$ cat src/rtl/iob_native_wb_bridge_if.sv
// Bundles the native request/response signals with the Wishbone master signals.
// "master" is the bridge's view; "slave" is the view of the native requester and the Wishbone slave.
interface iob_native_wb_bridge_if #(
    parameter int ADDR_W = 10,
    parameter int DATA_W = 32
);
    logic                  valid;
    logic [ADDR_W-1:0]     address;
    logic [DATA_W-1:0]     wdata;
    logic [DATA_W/8-1:0]   wstrb;
    logic [DATA_W-1:0]     rdata;
    logic                  ready;

    logic [ADDR_W+1:0]     wb_adr_o;
    logic [DATA_W-1:0]     wb_dat_o;
    logic [DATA_W/8-1:0]   wb_sel_o;
    logic                  wb_we_o;
    logic                  wb_cyc_o;
    logic                  wb_stb_o;
    logic [DATA_W-1:0]     wb_dat_i;
    logic                  wb_ack_i;
    logic                  wb_err_i;

    modport master (
        input  valid, address, wdata, wstrb, wb_dat_i, wb_ack_i, wb_err_i,
        output rdata, ready, wb_adr_o, wb_dat_o, wb_sel_o, wb_we_o, wb_cyc_o, wb_stb_o
    );

    modport slave (
        output valid, address, wdata, wstrb, wb_dat_i, wb_ack_i, wb_err_i,
        input  rdata, ready, wb_adr_o, wb_dat_o, wb_sel_o, wb_we_o, wb_cyc_o, wb_stb_o
    );
endinterface

$ cat src/rtl/iob_native_wb_bridge.sv
// Native valid/ready register port to single Wishbone classic-cycle master transfers,
// with a bus-timeout watchdog and sticky error/overrun flags.
module iob_native_wb_bridge #(
    parameter int ADDR_W  = 10,
    parameter int DATA_W  = 32,
    parameter int TIMEOUT = 255,
    parameter int TO_W    = 8
) (
    input  logic                   clk_i,
    input  logic                   arst_n_i,
    iob_native_wb_bridge_if.master bus,
    input  logic                   err_clr_i,
    output logic                   err_o,
    output logic                   ovr_o
);
    localparam int SEL_W = DATA_W / 8;

    typedef enum logic [1:0] {IDLE, BUS, DONE} state_t;

    state_t              state_q, state_d;
    logic [ADDR_W-1:0]   adr_q, adr_d;
    logic [DATA_W-1:0]   dat_q, dat_d;
    logic [SEL_W-1:0]    sel_q, sel_d;
    logic                we_q, we_d;
    logic [TO_W-1:0]     cnt_q, cnt_d;
    logic [DATA_W-1:0]   rdata_q, rdata_d;
    logic                err_q, err_d;
    logic                ovr_q, ovr_d;
    logic                set_err;

    always_ff @(posedge clk_i or negedge arst_n_i) begin
        if (!arst_n_i) begin
            state_q <= IDLE;
            adr_q   <= '0;
            dat_q   <= '0;
            sel_q   <= '0;
            we_q    <= 1'b0;
            cnt_q   <= '0;
            rdata_q <= '0;
            err_q   <= 1'b0;
            ovr_q   <= 1'b0;
        end else begin
            state_q <= state_d;
            adr_q   <= adr_d;
            dat_q   <= dat_d;
            sel_q   <= sel_d;
            we_q    <= we_d;
            cnt_q   <= cnt_d;
            rdata_q <= rdata_d;
            err_q   <= err_d;
            ovr_q   <= ovr_d;
        end
    end

    always_comb begin
        state_d = state_q;
        adr_d   = adr_q;
        dat_d   = dat_q;
        sel_d   = sel_q;
        we_d    = we_q;
        cnt_d   = cnt_q;
        rdata_d = rdata_q;
        set_err = 1'b0;
        case (state_q)
            IDLE: begin
                if (bus.valid) begin
                    adr_d   = bus.address;
                    dat_d   = bus.wdata;
                    we_d    = |bus.wstrb;
                    sel_d   = (|bus.wstrb) ? bus.wstrb : '1;
                    cnt_d   = '0;
                    state_d = BUS;
                end
            end
            BUS: begin
                cnt_d = cnt_q + 1'b1;
                // Error outranks a simultaneous ack; timeout only fires if neither arrived.
                if (bus.wb_err_i) begin
                    rdata_d = '1;
                    set_err = 1'b1;
                    state_d = DONE;
                end else if (bus.wb_ack_i) begin
                    rdata_d = we_q ? '0 : bus.wb_dat_i;
                    state_d = DONE;
                end else if (cnt_q == TO_W'(TIMEOUT - 1)) begin
                    rdata_d = '1;
                    set_err = 1'b1;
                    state_d = DONE;
                end
            end
            DONE:    state_d = IDLE;
            default: state_d = IDLE;
        endcase
        err_d = err_clr_i ? 1'b0 : (err_q | set_err);
        ovr_d = err_clr_i ? 1'b0 : (ovr_q | (bus.valid && (state_q != IDLE)));
    end

    always_comb begin
        bus.wb_cyc_o = 1'b0;
        bus.wb_stb_o = 1'b0;
        bus.wb_we_o  = 1'b0;
        bus.wb_adr_o = '0;
        bus.wb_dat_o = '0;
        bus.wb_sel_o = '0;
        bus.ready    = 1'b0;
        bus.rdata    = '0;
        if (state_q == BUS) begin
            bus.wb_cyc_o = 1'b1;
            bus.wb_stb_o = 1'b1;
            bus.wb_we_o  = we_q;
            bus.wb_adr_o = {adr_q, 2'b00};
            bus.wb_dat_o = dat_q;
            bus.wb_sel_o = sel_q;
        end
        if (state_q == DONE) begin
            bus.ready = 1'b1;
            bus.rdata = rdata_q;
        end
    end

    assign err_o = err_q;
    assign ovr_o = ovr_q;
endmodule
$ cat src/flat_wrapper.sv
// flat-port wrapper written by rule: the top's interface ports become plain ports
module iob_native_wb_bridge_flat 
#(
    parameter int ADDR_W  = 10,
    parameter int DATA_W  = 32,
    parameter int TIMEOUT = 255,
    parameter int TO_W    = 8
)
  (clk_i, arst_n_i, err_clr_i, err_o, ovr_o, bus_valid, bus_address, bus_wdata, bus_wstrb, bus_wb_dat_i, bus_wb_ack_i, bus_wb_err_i, bus_rdata, bus_ready, bus_wb_adr_o, bus_wb_dat_o, bus_wb_sel_o, bus_wb_we_o, bus_wb_cyc_o, bus_wb_stb_o);
  iob_native_wb_bridge_if #(.ADDR_W(ADDR_W), .DATA_W(DATA_W)) bus_i ();
  input  logic clk_i;
  input  logic arst_n_i;
  input  logic err_clr_i;
  output logic err_o;
  output logic ovr_o;
  input wire logic [$bits(bus_i.valid)-1:0] bus_valid;
  input wire logic [$bits(bus_i.address)-1:0] bus_address;
  input wire logic [$bits(bus_i.wdata)-1:0] bus_wdata;
  input wire logic [$bits(bus_i.wstrb)-1:0] bus_wstrb;
  input wire logic [$bits(bus_i.wb_dat_i)-1:0] bus_wb_dat_i;
  input wire logic [$bits(bus_i.wb_ack_i)-1:0] bus_wb_ack_i;
  input wire logic [$bits(bus_i.wb_err_i)-1:0] bus_wb_err_i;
  output wire logic [$bits(bus_i.rdata)-1:0] bus_rdata;
  output wire logic [$bits(bus_i.ready)-1:0] bus_ready;
  output wire logic [$bits(bus_i.wb_adr_o)-1:0] bus_wb_adr_o;
  output wire logic [$bits(bus_i.wb_dat_o)-1:0] bus_wb_dat_o;
  output wire logic [$bits(bus_i.wb_sel_o)-1:0] bus_wb_sel_o;
  output wire logic [$bits(bus_i.wb_we_o)-1:0] bus_wb_we_o;
  output wire logic [$bits(bus_i.wb_cyc_o)-1:0] bus_wb_cyc_o;
  output wire logic [$bits(bus_i.wb_stb_o)-1:0] bus_wb_stb_o;
  assign bus_i.valid = bus_valid;
  assign bus_i.address = bus_address;
  assign bus_i.wdata = bus_wdata;
  assign bus_i.wstrb = bus_wstrb;
  assign bus_i.wb_dat_i = bus_wb_dat_i;
  assign bus_i.wb_ack_i = bus_wb_ack_i;
  assign bus_i.wb_err_i = bus_wb_err_i;
  assign bus_rdata = bus_i.rdata;
  assign bus_ready = bus_i.ready;
  assign bus_wb_adr_o = bus_i.wb_adr_o;
  assign bus_wb_dat_o = bus_i.wb_dat_o;
  assign bus_wb_sel_o = bus_i.wb_sel_o;
  assign bus_wb_we_o = bus_i.wb_we_o;
  assign bus_wb_cyc_o = bus_i.wb_cyc_o;
  assign bus_wb_stb_o = bus_i.wb_stb_o;
  iob_native_wb_bridge #(.ADDR_W(ADDR_W), .DATA_W(DATA_W), .TIMEOUT(TIMEOUT), .TO_W(TO_W)) u_core (.clk_i(clk_i), .arst_n_i(arst_n_i), .bus(bus_i), .err_clr_i(err_clr_i), .err_o(err_o), .ovr_o(ovr_o));
endmodule
$ cat config.mk
export PLATFORM = asap7
export DESIGN_NAME = iob_native_wb_bridge_flat
export DESIGN_NICKNAME = d
export VERILOG_FILES = /design/src/rtl/iob_native_wb_bridge_if.sv /design/src/rtl/iob_native_wb_bridge.sv /design/src/flat_wrapper.sv
export SDC_FILE = /design/constraint.sdc
export NUM_CORES = 1
export LEC_CHECK = 0
export BUFFER_PORTS_ARGS = -buffer_cell BUFx2_ASAP7_75t_R
export CAP_MARGIN = 20
export CORE_MARGIN = 2.5
export CORE_UTILIZATION = 30
export CORNER = WC
export CTS_BUF_LIST = BUFx8_ASAP7_75t_R
export CTS_CLUSTER_DIAMETER = 30
export DETAILED_ROUTE_END_ITERATION = 8
export SLEW_MARGIN = 20
export SYNTH_ARGS = -nofsm -noshare
export SYNTH_HDL_FRONTEND = slang
export SYNTH_SLANG_ARGS = --single-unit
$ cat constraint.sdc
# times in ps, capacitances in fF
create_clock -name clk_i -period 455 [get_ports clk_i]
set_clock_uncertainty 20 [all_clocks]
set_input_delay 45.5 -clock clk_i [delete_from_list [all_inputs] [get_ports clk_i]]
set_output_delay 45.5 -clock clk_i [all_outputs]
set_load 3 [all_outputs]
==> flow_summary.yaml, run 1 <==
pwr:
  combPwrFrac_pct: 41.3
  sw_frac_of_total_pct: 38.3
  leakage_nw: 980
  power.switching_mw: 0.294
  total_power_mw: 0.767
  pwr-share-clk_pct: 15.6
  seqPwrFrac_pct: 43.0
  power_density_nw_per_um2: 8010
  intPower_mw: 0.472
  ir_worst_vdd_mv: 2.04
placement:
  pre_cts_slack_ps: 12.9
  io_buffers: 167
  dp_hpwl_mm: 1.44
  place.gp.congestion: 0.527
clocking:
  cts_made_buffers: 9
  clock_path_buffers: 2
  cts_sinks: 91
  root_buffer: "BUFx8"
  htree_levels: 3
  cts_tree: "done"
  clk_pin_slew_worst_paths_ps: 28
  insertion_delay_ps: 78
cells_and_area:
  final_layout_size_suffix_gt1_share_pct: 42.6
  fillers: 1035
  antenna_cells: 0
  nNetsFinal: 889
  synthToLayoutAreaGrowth_pct: 46.2
  postLayoutCoreUtil_pct: 45.6
outcome:
  status: "completed"
floorplan:
  die_h_um: 19.8
  ios: 170
  initial_core_util_pct: 31.2
  die_x_um: 19.8
  dieArea_um2: 391
  core_area_um2: 210
  rows: 53
synth:
  synth_top_cell_by_area: "DFFASRHQNx1"
  yosysWarnings: 1
  synth_cell_types: 25
  syn_area_per_cell_um2: 0.154
  ys_seq_area_share_pct: 52.7
  netlist_area_um2: 65.5
  yosys-top-cells-area: "DFFASRHQNx1 (53%), NOR2x1 (16%), AOI22x1 (7.1%)"
  synthCells: 424
  yosys_register_bits: 91
  synth_top_area_share_pct: 52.7
sta:
  layout_setup_ws_ps: 5.10
  clock.fmax_mhz: 2220
  tightest_slew_ps: 225
  period_needed_ps: 450
  drv_slew: 0
  finalHoldViolCount: 0
  setup_viol: 0
  rsz0062_at_grt: "true"
  period_share_pct: 98.9
  slew_headroom_pct: 29.6
  final.setup.tns_ps: 0
detailed_routing:
  drt-initial-drc-count: 143
  num_vias: 5394
  viasPerCell: 5.90
  drc: 0
  wire_per_inst_um: 2.09
  routed_wl_mm: 1.91
  final_antenna_net_count: 0
  firstDrtPassIters: 4
critical_path:
  worstSetupEndpointType: "register"
  crit_chain: "BUFx3 -> BUFx2 -> AND3x1 -> BUFx2 -> AO21x1"
  path_max_fanout: 14
  path_common_cell: "BUFx2"
  slowest_delay_ps: 110
  critPathLaunch: "u_core.state_q[1]"
  critPathArrivalTime_ps: 478
  worst_path_max_delay_cell: "DFFASRHQNx1"
  path_class: "reg -> reg"
  crit_family: "buffers and inverters"
  cp_data_required_time_ps: 483
  crit_buf_inv: 3
  worstSetupStartpointType: "register"
  r2r-start: "u_core.state_q[1]"
grt:
  grt_overflow: 0
  grt_pass1_vias: 5085
  grt_pass1_wl_mm: 2.79
  track_usage_pct: 5.65
  grt_max_degree: 53
worst_hold_path:
  min_from: "bus_wb_dat_i[13]"
  min_path_type: "in -> reg"
flow_run:
  drv_cap: 0
## metal layers
layer / wire length, µm / track usage, %
M2: 673 / 11.2
M5: 87 / 2.01
M7: 0 / 0
M4: 328 / 4.77
M3: 815 / 10.1
M6: 0 / 0
## sequential cells by signal, indices dropped and copies added (netlist names)
| name | flops |
|---|---|
| u_core.dat_q | 32 |
| u_core.adr_q | 10 |
| u_core.state_q | 2 |
| u_core.cnt_q | 8 |
| u_core.we_q | 1 |
| u_core.rdata_q | 32 |
| u_core.err_o | 1 |
| u_core.sel_q | 4 |
| u_core.ovr_o | 1 |
## cell families (layout without fill, tap and decap cells)
family	Yosys count	in the layout	synth area share, %
AOI/OAI and AO/OA	102	102	17.5
and+or+nand+nor	176	176	23.7
other	2	93	0.134
buffers and inverters	53	346	6.08
DFF	91	91	52.7
## worst reg2reg max path, stage delays in order (launching register included)
cell and delay [ps]:
DFFASRHQNx1 110, BUFx3 44, BUFx2 29, AND3x1 82, BUFx2 89, AO21x1 48
## Yosys cell counts
library cell	number
OR3x1	2
OAI22x1	1
TIEHIx1	1
TIELOx1	1
BUFx2	31
AND3x1	9
BUFx12f	3
AOI211x1	1
INVx1	18
AOI21x1	2
OA22x2	4
OAI21x1	4
BUFx6f	1
OR2x2	3
AND2x2	1
DFFASRHQNx1	91
OA211x2	1
NOR2x1	118
OR4x1	4
OA21x2	4
NAND2x1	37
AND4x1	1
AO21x1	53
OR5x1	1
AOI22x1	32
## layout by cell type (no fill, tap or decap)
| cell | n |
|---|---|
| OR2x2 | 3 |
| INVx1 | 17 |
| NOR2x1 | 118 |
| OA22x2 | 4 |
| AO21x1 | 52 |
| BUFx2 | 291 |
| AOI22x1 | 32 |
| BUFx12f | 2 |
| BUFx8 | 9 |
| INVx4 | 2 |
| AOI211x1 | 1 |
| TIELOx1 | 2 |
| OA21x2 | 4 |
| AOI21x1 | 2 |
| INVx2 | 2 |
| OR5x1 | 1 |
| INVx3 | 2 |
| BUFx4 | 1 |
| BUFx3 | 6 |
| OA211x2 | 1 |
| AND2x2 | 1 |
| NAND2x1 | 36 |
| OR3x1 | 2 |
| OR4x1 | 4 |
| TIEHIx1 | 91 |
| AND4x1 | 1 |
| OAI22x1 | 1 |
| BUFx6f | 12 |
| DFFASRHQNx1 | 91 |
| NAND2x2 | 1 |
| BUFx5 | 1 |
| AO21x2 | 1 |
| OAI21x1 | 4 |
| BUFx4f | 1 |
| AND3x1 | 9 |
## power by group through the flow
stage,Sequential [mW],Clock [mW],Combinational [mW]
after global routing,0.334,0.129,0.335
after floorplan,0.326,0,0.223
after CTS,0.330,0.122,0.313
after detailed placement,0.334,0,0.295
final,0.330,0.120,0.317
after global placement,0.333,0,0.292
## final cells by class
type / instances / area, µm² / share of cell area [%]
clock buffer: 9 / 1.57 / 1.64
clock inverter: 5 / 0.379 / 0.396
inverter: 18 / 0.802 / 0.837
multi-input combinational: 278 / 27.0 / 28.2
sequential: 91 / 34.5 / 36.0
tap: 106 / 3.09 / 3.23
tie: 93 / 4.07 / 4.25
timing repair buffer: 314 / 24.3 / 25.4
## worst paths after layout
| check | end | slack (ps) | depth (start not counted) |
|---|---|---|---|
| max | u_core.dat_q[8] | 5 | 5 |
| min | u_core.rdata_q[13] | 3 | 4 |
| max reg2reg | u_core.dat_q[8] | 5 | 5 |
| min reg2reg | u_core.rdata_q[12] | 66 | 1 |
| max in group asynchronous | u_core.dat_q[5] | 230 | 4 |
| min in group asynchronous | u_core.rdata_q[20] | 18 | 3 |
## what timing repair did
action                                  4_1_cts  5_1_grt
endpoints found under the setup margin       70       83
hold buffers                                 90       23
endpoints found under the hold margin       130       25
gates cloned                                  0        2
pin swaps                                     0        2
gates resized for setup                       9       15
setup buffers                                 7        0
## through the flow
step	instances	hold WS (ps)	area, µm²
6_report	914	2.82	95.8
3_3_place_gp	779	43.4	84.2
2_1_floorplan	515	-2.75	69.5
4_1_cts	890	0.0184	93.5
5_1_grt	914	0.177	95.8
3_5_place_dp	779	44.3	84.2
(Power assumes the default switching activity.)
==> run 2: changes to the inputs <==
CAP_MARGIN = unset   (was 20)
CORE_UTILIZATION = 35   (was 30)
clock period = 535 ps   (was 455 ps; I/O delays follow)
==> run 2 against run 1 <==
  * The flow now finishes with violations (negative hold slack)
  * Global-route usage grew 0.42 points
  * Total power decreased by 17%
  * Critical path type is now reg -> out
  * Combinational power is 21% lower
  * Clock-buffer cell count stayed put
  * Largest power group unchanged
  * Cell count fell by 6.0%
  * Register-to-register slack improved by 44 ps
==> flow_summary.yaml, run 2 (same netlist as run 1, synthesis figures left out) <==
clocking:
  root_buffer: "BUFx8"
  htree_levels: 3
  cts_tree: "done"
  clk_pin_slew_worst_paths_ps: 27
  cts_made_buffers: 9
  cts_sinks: 91
  clock_path_buffers: 2
  insertion_delay_ps: 78
critical_path:
  slowest_delay_ps: 105
  cp_data_required_time_ps: 462
  crit_family: "buffers and inverters"
  path_class: "reg -> out"
  critPathArrivalTime_ps: 419
  worst_path_max_delay_cell: "DFFASRHQNx1"
  crit_chain: "INVx1 -> NAND2x1 -> BUFx4 -> NOR2x1 -> BUFx2"
  crit_buf_inv: 3
  path_max_fanout: 24
  worstSetupStartpointType: "register"
  worstSetupEndpointType: "primary output"
floorplan:
  dieArea_um2: 349
  die_h_um: 18.7
  ios: 170
  die_x_um: 18.7
  rows: 49
  initial_core_util_pct: 36.4
  core_area_um2: 180
detailed_routing:
  final_antenna_net_count: 0
  firstDrtPassIters: 4
  num_vias: 5043
  routed_wl_mm: 1.76
  drc: 0
  wire_per_inst_um: 2.05
  viasPerCell: 5.87
  drt-initial-drc-count: 144
sta:
  period_needed_ps: 492
  clock.fmax_mhz: 2030
  layout_setup_ws_ps: 42.5
  drv_slew: 0
  period_share_pct: 92.1
  rsz0062_at_grt: "false"
  holdWs_ps: -5.45
  setup_viol: 0
  slew_headroom_pct: 32.5
  tightest_slew_ps: 216
  final.setup.tns_ps: 0
  finalHoldViolCount: 7
grt:
  grt_overflow: 0
  track_usage_pct: 6.07
  grt_pass1_wl_mm: 2.68
  grt_pass1_vias: 4823
  grt_max_degree: 62
pwr:
  pwr-share-clk_pct: 16.6
  seqPwrFrac_pct: 44.1
  ir_worst_vdd_mv: 1.74
  leakage_nw: 896
  intPower_mw: 0.390
  power.switching_mw: 0.245
  sw_frac_of_total_pct: 38.5
  combPwrFrac_pct: 39.3
  power_density_nw_per_um2: 6990
outcome:
  status: "finished, violations left"
  violations: "negative hold slack"
cells_and_area:
  synthToLayoutAreaGrowth_pct: 38.9
  antenna_cells: 0
  layout_commonest_cell: "BUFx2"
  final_layout_size_suffix_gt1_share_pct: 38.6
  layout_common_cells: "BUFx2 (258), NOR2x1 (118), DFFASRHQNx1 (91), TIEHIx1 (91), AO21x1 (52)"
  largestRegisters: "u_core.dat_q: 32 flops, u_core.rdata_q: 32 flops, u_core.adr_q: 10 flops"
  nNetsFinal: 840
worst_hold_path:
  min_path_type: "in -> async"
flow_run:
  drv_cap: 0
placement:
  pre_cts_slack_ps: 51.9
  dp_hpwl_mm: 1.34
  place.gp.congestion: 0.539
  io_buffers: 167
==> run 2: changes by cell type in the layout (fill, tap and decap cells not counted), sizes merged <==
cell,delta
INV,+2
BUF,-49
==> run 2: final timing paths <==
path | startpoint | endpoint | slack (ps) | cells past startpoint
worst max-delay path | u_core.state_q[1] | bus_rdata[4] | 43 | 5
worst min-delay path | arst_n_i | u_core.rdata_q[20] | -5 | 1
worst max register to register | u_core.cnt_q[4] | u_core.rdata_q[10] | 50 | 5
worst min register to register | u_core.ovr_o | u_core.ovr_o | 63 | 1
max in group asynchronous | arst_n_i | u_core.dat_q[14] | 346 | 2
min in group clk_i | bus_wb_ack_i | u_core.err_o | 9 | 3
==> run 2: repair_timing <==
item	4_1_cts	5_1_grt
hold buffers	80	0
pin swaps	0	0
endpoints found under the hold margin	80	0
endpoints found under the setup margin	53	41
gates resized for setup	2	1
setup buffers	2	1
==> run 2: layout make-up <==
class	count	area, µm²
clock inverters	7	0.539
fillers	916	89.1
repair buffers	265	19.7
clock buffers	9	1.57
tie cells	93	4.07
inverters	18	0.787
well taps	98	2.86
flip-flops and latches	91	34.5
multi-input cells	278	26.9
==> run 2: stage by stage <==
stage / hold WS, ps / power (mW) / util (%) / instance area (µm²) / std cells
after global placement: 52.3 / 0.524 / 45.9 / 82.7 / 760
after floorplan: 5.25 / 0.467 / - / 69.5 / 515
after CTS: 0.568 / 0.642 / 50.5 / 90.8 / 858
after detailed placement: 52.0 / 0.527 / 45.9 / 82.7 / 760
after global routing: 0.997 / 0.662 / 50.5 / 91.0 / 859
final: -5.45 / 0.635 / 50.5 / 91.0 / 859
==> run 2: metal layers <==
layer  GRT usage, %  up-vias  routed length (µm)
M1                -     1956                   -
M2             12.7     2693                 663
M7                0        -                   0
M3             10.3      320                 712
M6                0        0                   0
M4             4.73       74                 285
M5             2.52        0                 101
==> run 2: power by group through the flow <==
stage | logic, mW | clock network (mW) | registers (mW)
after detailed placement | 0.242 | 0 | 0.285
after floorplan | 0.189 | 0 | 0.277
final | 0.250 | 0.105 | 0.280
after global routing | 0.265 | 0.113 | 0.284
after global placement | 0.240 | 0 | 0.284
after CTS | 0.252 | 0.108 | 0.281
==> run 2: worst reg2reg max path: stages, from the launching register on <==
cell	delay, ps
DFFASRHQNx1	112
OR4x1	81
OR5x1	88
AO21x2	47
BUFx3	63
AOI22x1	40
==> run 3: changes to the inputs <==
BUFFER_PORTS_ARGS = -buffer_cell BUFx4_ASAP7_75t_R   (was -buffer_cell BUFx2_ASAP7_75t_R)
==> run 3 against run 2 <==
  * The run now ends clean
  * Final area increased by 5.9%
  * Total power increased by 3.5%
  * Maximum frequency decreased by 4.6%
  * Via count increased by 1.8%
  * Highest routed layer unchanged
==> flow_summary.yaml, run 3 (same netlist as run 1, synthesis figures left out) <==
outcome:
  status: "completed"
critical_path:
  worstSetupStartpointType: "register"
  r2r_slack_ps: 51
  worstSetupEndpointType: "primary output"
  path_max_fanout: 33
  crit_chain: "INVx1 -> NAND2x1 -> BUFx10 -> NOR2x1 -> BUFx4"
  rr_endpoint: "u_core.rdata_q[18]"
  critPathArrivalTime_ps: 443
  worst_path_max_delay_cell: "DFFASRHQNx1"
  r2r_cells: 5
  cp_data_required_time_ps: 462
  crit_buf_inv: 3
  slowest_delay_ps: 114
  path_class: "reg -> out"
  r2r-start: "u_core.cnt_q[4]"
  crit_family: "buffers and inverters"
cells_and_area:
  fin_cells: 859
  final_layout_size_suffix_gt1_share_pct: 38.8
  layout_common_cells: "BUFx4 (167), NOR2x1 (118), DFFASRHQNx1 (91), TIEHIx1 (91), BUFx2 (88)"
  postLayoutCoreUtil_pct: 53.5
  antenna_cells: 0
  nNetsFinal: 840
  layout_commonest_cell: "BUFx4"
  synthToLayoutAreaGrowth_pct: 47.1
  largestRegisters: "u_core.dat_q: 32 flops, u_core.rdata_q: 32 flops, u_core.adr_q: 10 flops"
floorplan:
  dieArea_um2: 349
  initial_core_util_pct: 36.4
  die_x_um: 18.7
  ios: 170
  rows: 49
  core_area_um2: 180
  die_h_um: 18.7
detailed_routing:
  viasPerCell: 5.98
  wire_per_inst_um: 2.07
  drt-initial-drc-count: 143
  num_vias: 5135
  drc: 0
  firstDrtPassIters: 3
  routed_wl_mm: 1.78
  final_antenna_net_count: 0
grt:
  track_usage_pct: 6.14
  grt_pass1_wl_mm: 2.72
  grt_overflow: 0
  grt_pass1_vias: 4870
  grt_max_degree: 60
sta:
  clock.fmax_mhz: 1940
  period_share_pct: 96.5
  final.setup.tns_ps: 0
  slew_headroom_pct: 42.6
  drv_slew: 0
  tightest_slew_ps: 184
  rsz0062_at_grt: "false"
  finalHoldViolCount: 0
  holdWs_ps: 4.78
  setup_viol: 0
  period_needed_ps: 516
clocking:
  insertion_delay_ps: 77
  cts_sinks: 91
  clk_pin_slew_worst_paths_ps: 26
  clock_path_buffers: 2
  root_buffer: "BUFx8"
  htree_levels: 3
  cts_made_buffers: 9
  cts_tree: "done"
worst_hold_path:
  whs_path_depth: 2
  hold-path-endpoint: "u_core.sel_q[0]"
  min_path_type: "in -> reg"
  min_from: "bus_wstrb[0]"
flow_run:
  drv_cap: 0
placement:
  dp.cells: 759
  place.gp.congestion: 0.545
  io_buffers: 167
  dp_hpwl_mm: 1.37
pwr:
  power_density_nw_per_um2: 6830
  leakage_nw: 1100
  ir_worst_vdd_mv: 1.90
run 3: cell types whose count changed in the layout (fill, tap and decap cells not counted):
cell / delta
INVx3: +1
INVx4: +2
BUFx5: +3
INVx6: -1
INVx1: -1
INVx5: -1
BUFx16f: +2
BUFx2: -170
BUFx4: +165
BUFx6f: -1
BUFx3: +1
run 3: power by group:
| group | leakage [nW] | switching [mW] | internal, mW |
|---|---|---|---|
| clock network | 37.5 | 0.0555 | 0.0489 |
| registers | 227 | 0.0503 | 0.230 |
| logic | 832 | 0.138 | 0.134 |
run 3: area by class of cell:
cell class	count	area (µm²)
multi-input combinational	278	26.9
fill	907	83.7
tap	98	2.86
tie	93	4.07
clock buffer	9	1.57
timing repair buffer	265	25.1
clock inverter	7	0.525
sequential	91	34.5
inverter	18	0.787
run 3: repair_timing:
| item | CTS | global route |
|---|---|---|
| setup buffers | 2 | 0 |
| pin swaps | 0 | 0 |
| endpoints found under the hold margin | 77 | 6 |
| gates resized for setup | 1 | 2 |
| hold buffers | 76 | 4 |
| endpoints found under the setup margin | 64 | 33 |
run 3: worst max path at each step:
stage / depth (start not counted) / startpoint / endpoint / slack [ps]
finish: 5 / u_core.state_q[0] / bus_wb_adr_o[9] / 19
global route: 5 / u_core.state_q[0] / bus_wb_dat_o[31] / 2
CTS: 5 / u_core.state_q[0] / bus_wb_adr_o[10] / 8
detailed placement: 5 / u_core.cnt_q[4] / u_core.rdata_q[18] / 51
global placement: 5 / u_core.cnt_q[4] / u_core.rdata_q[26] / 57
floorplan: 6 / u_core.cnt_q[4] / u_core.rdata_q[10] / 84
run 3: metal layers:
metal	GRT usage, %	up-vias	wire [µm]
M1	-	1956	-
M2	12.9	2786	652
M3	10.2	312	725
M4	4.87	81	301
M5	2.63	0	102
M6	0	0	0
M7	0	-	0
run 3: through the flow:
stage | total power, mW | worst slack (ps) | cell area [µm²]
3_5_place_dp | 0.549 | 51.3 | 87.5
5_1_grt | 0.685 | 1.99 | 96.3
3_3_place_gp | 0.546 | 57.0 | 87.5
4_1_cts | 0.662 | 8.13 | 95.3
6_report | 0.658 | 18.5 | 96.3
2_1_floorplan | 0.467 | 84.4 | 69.5
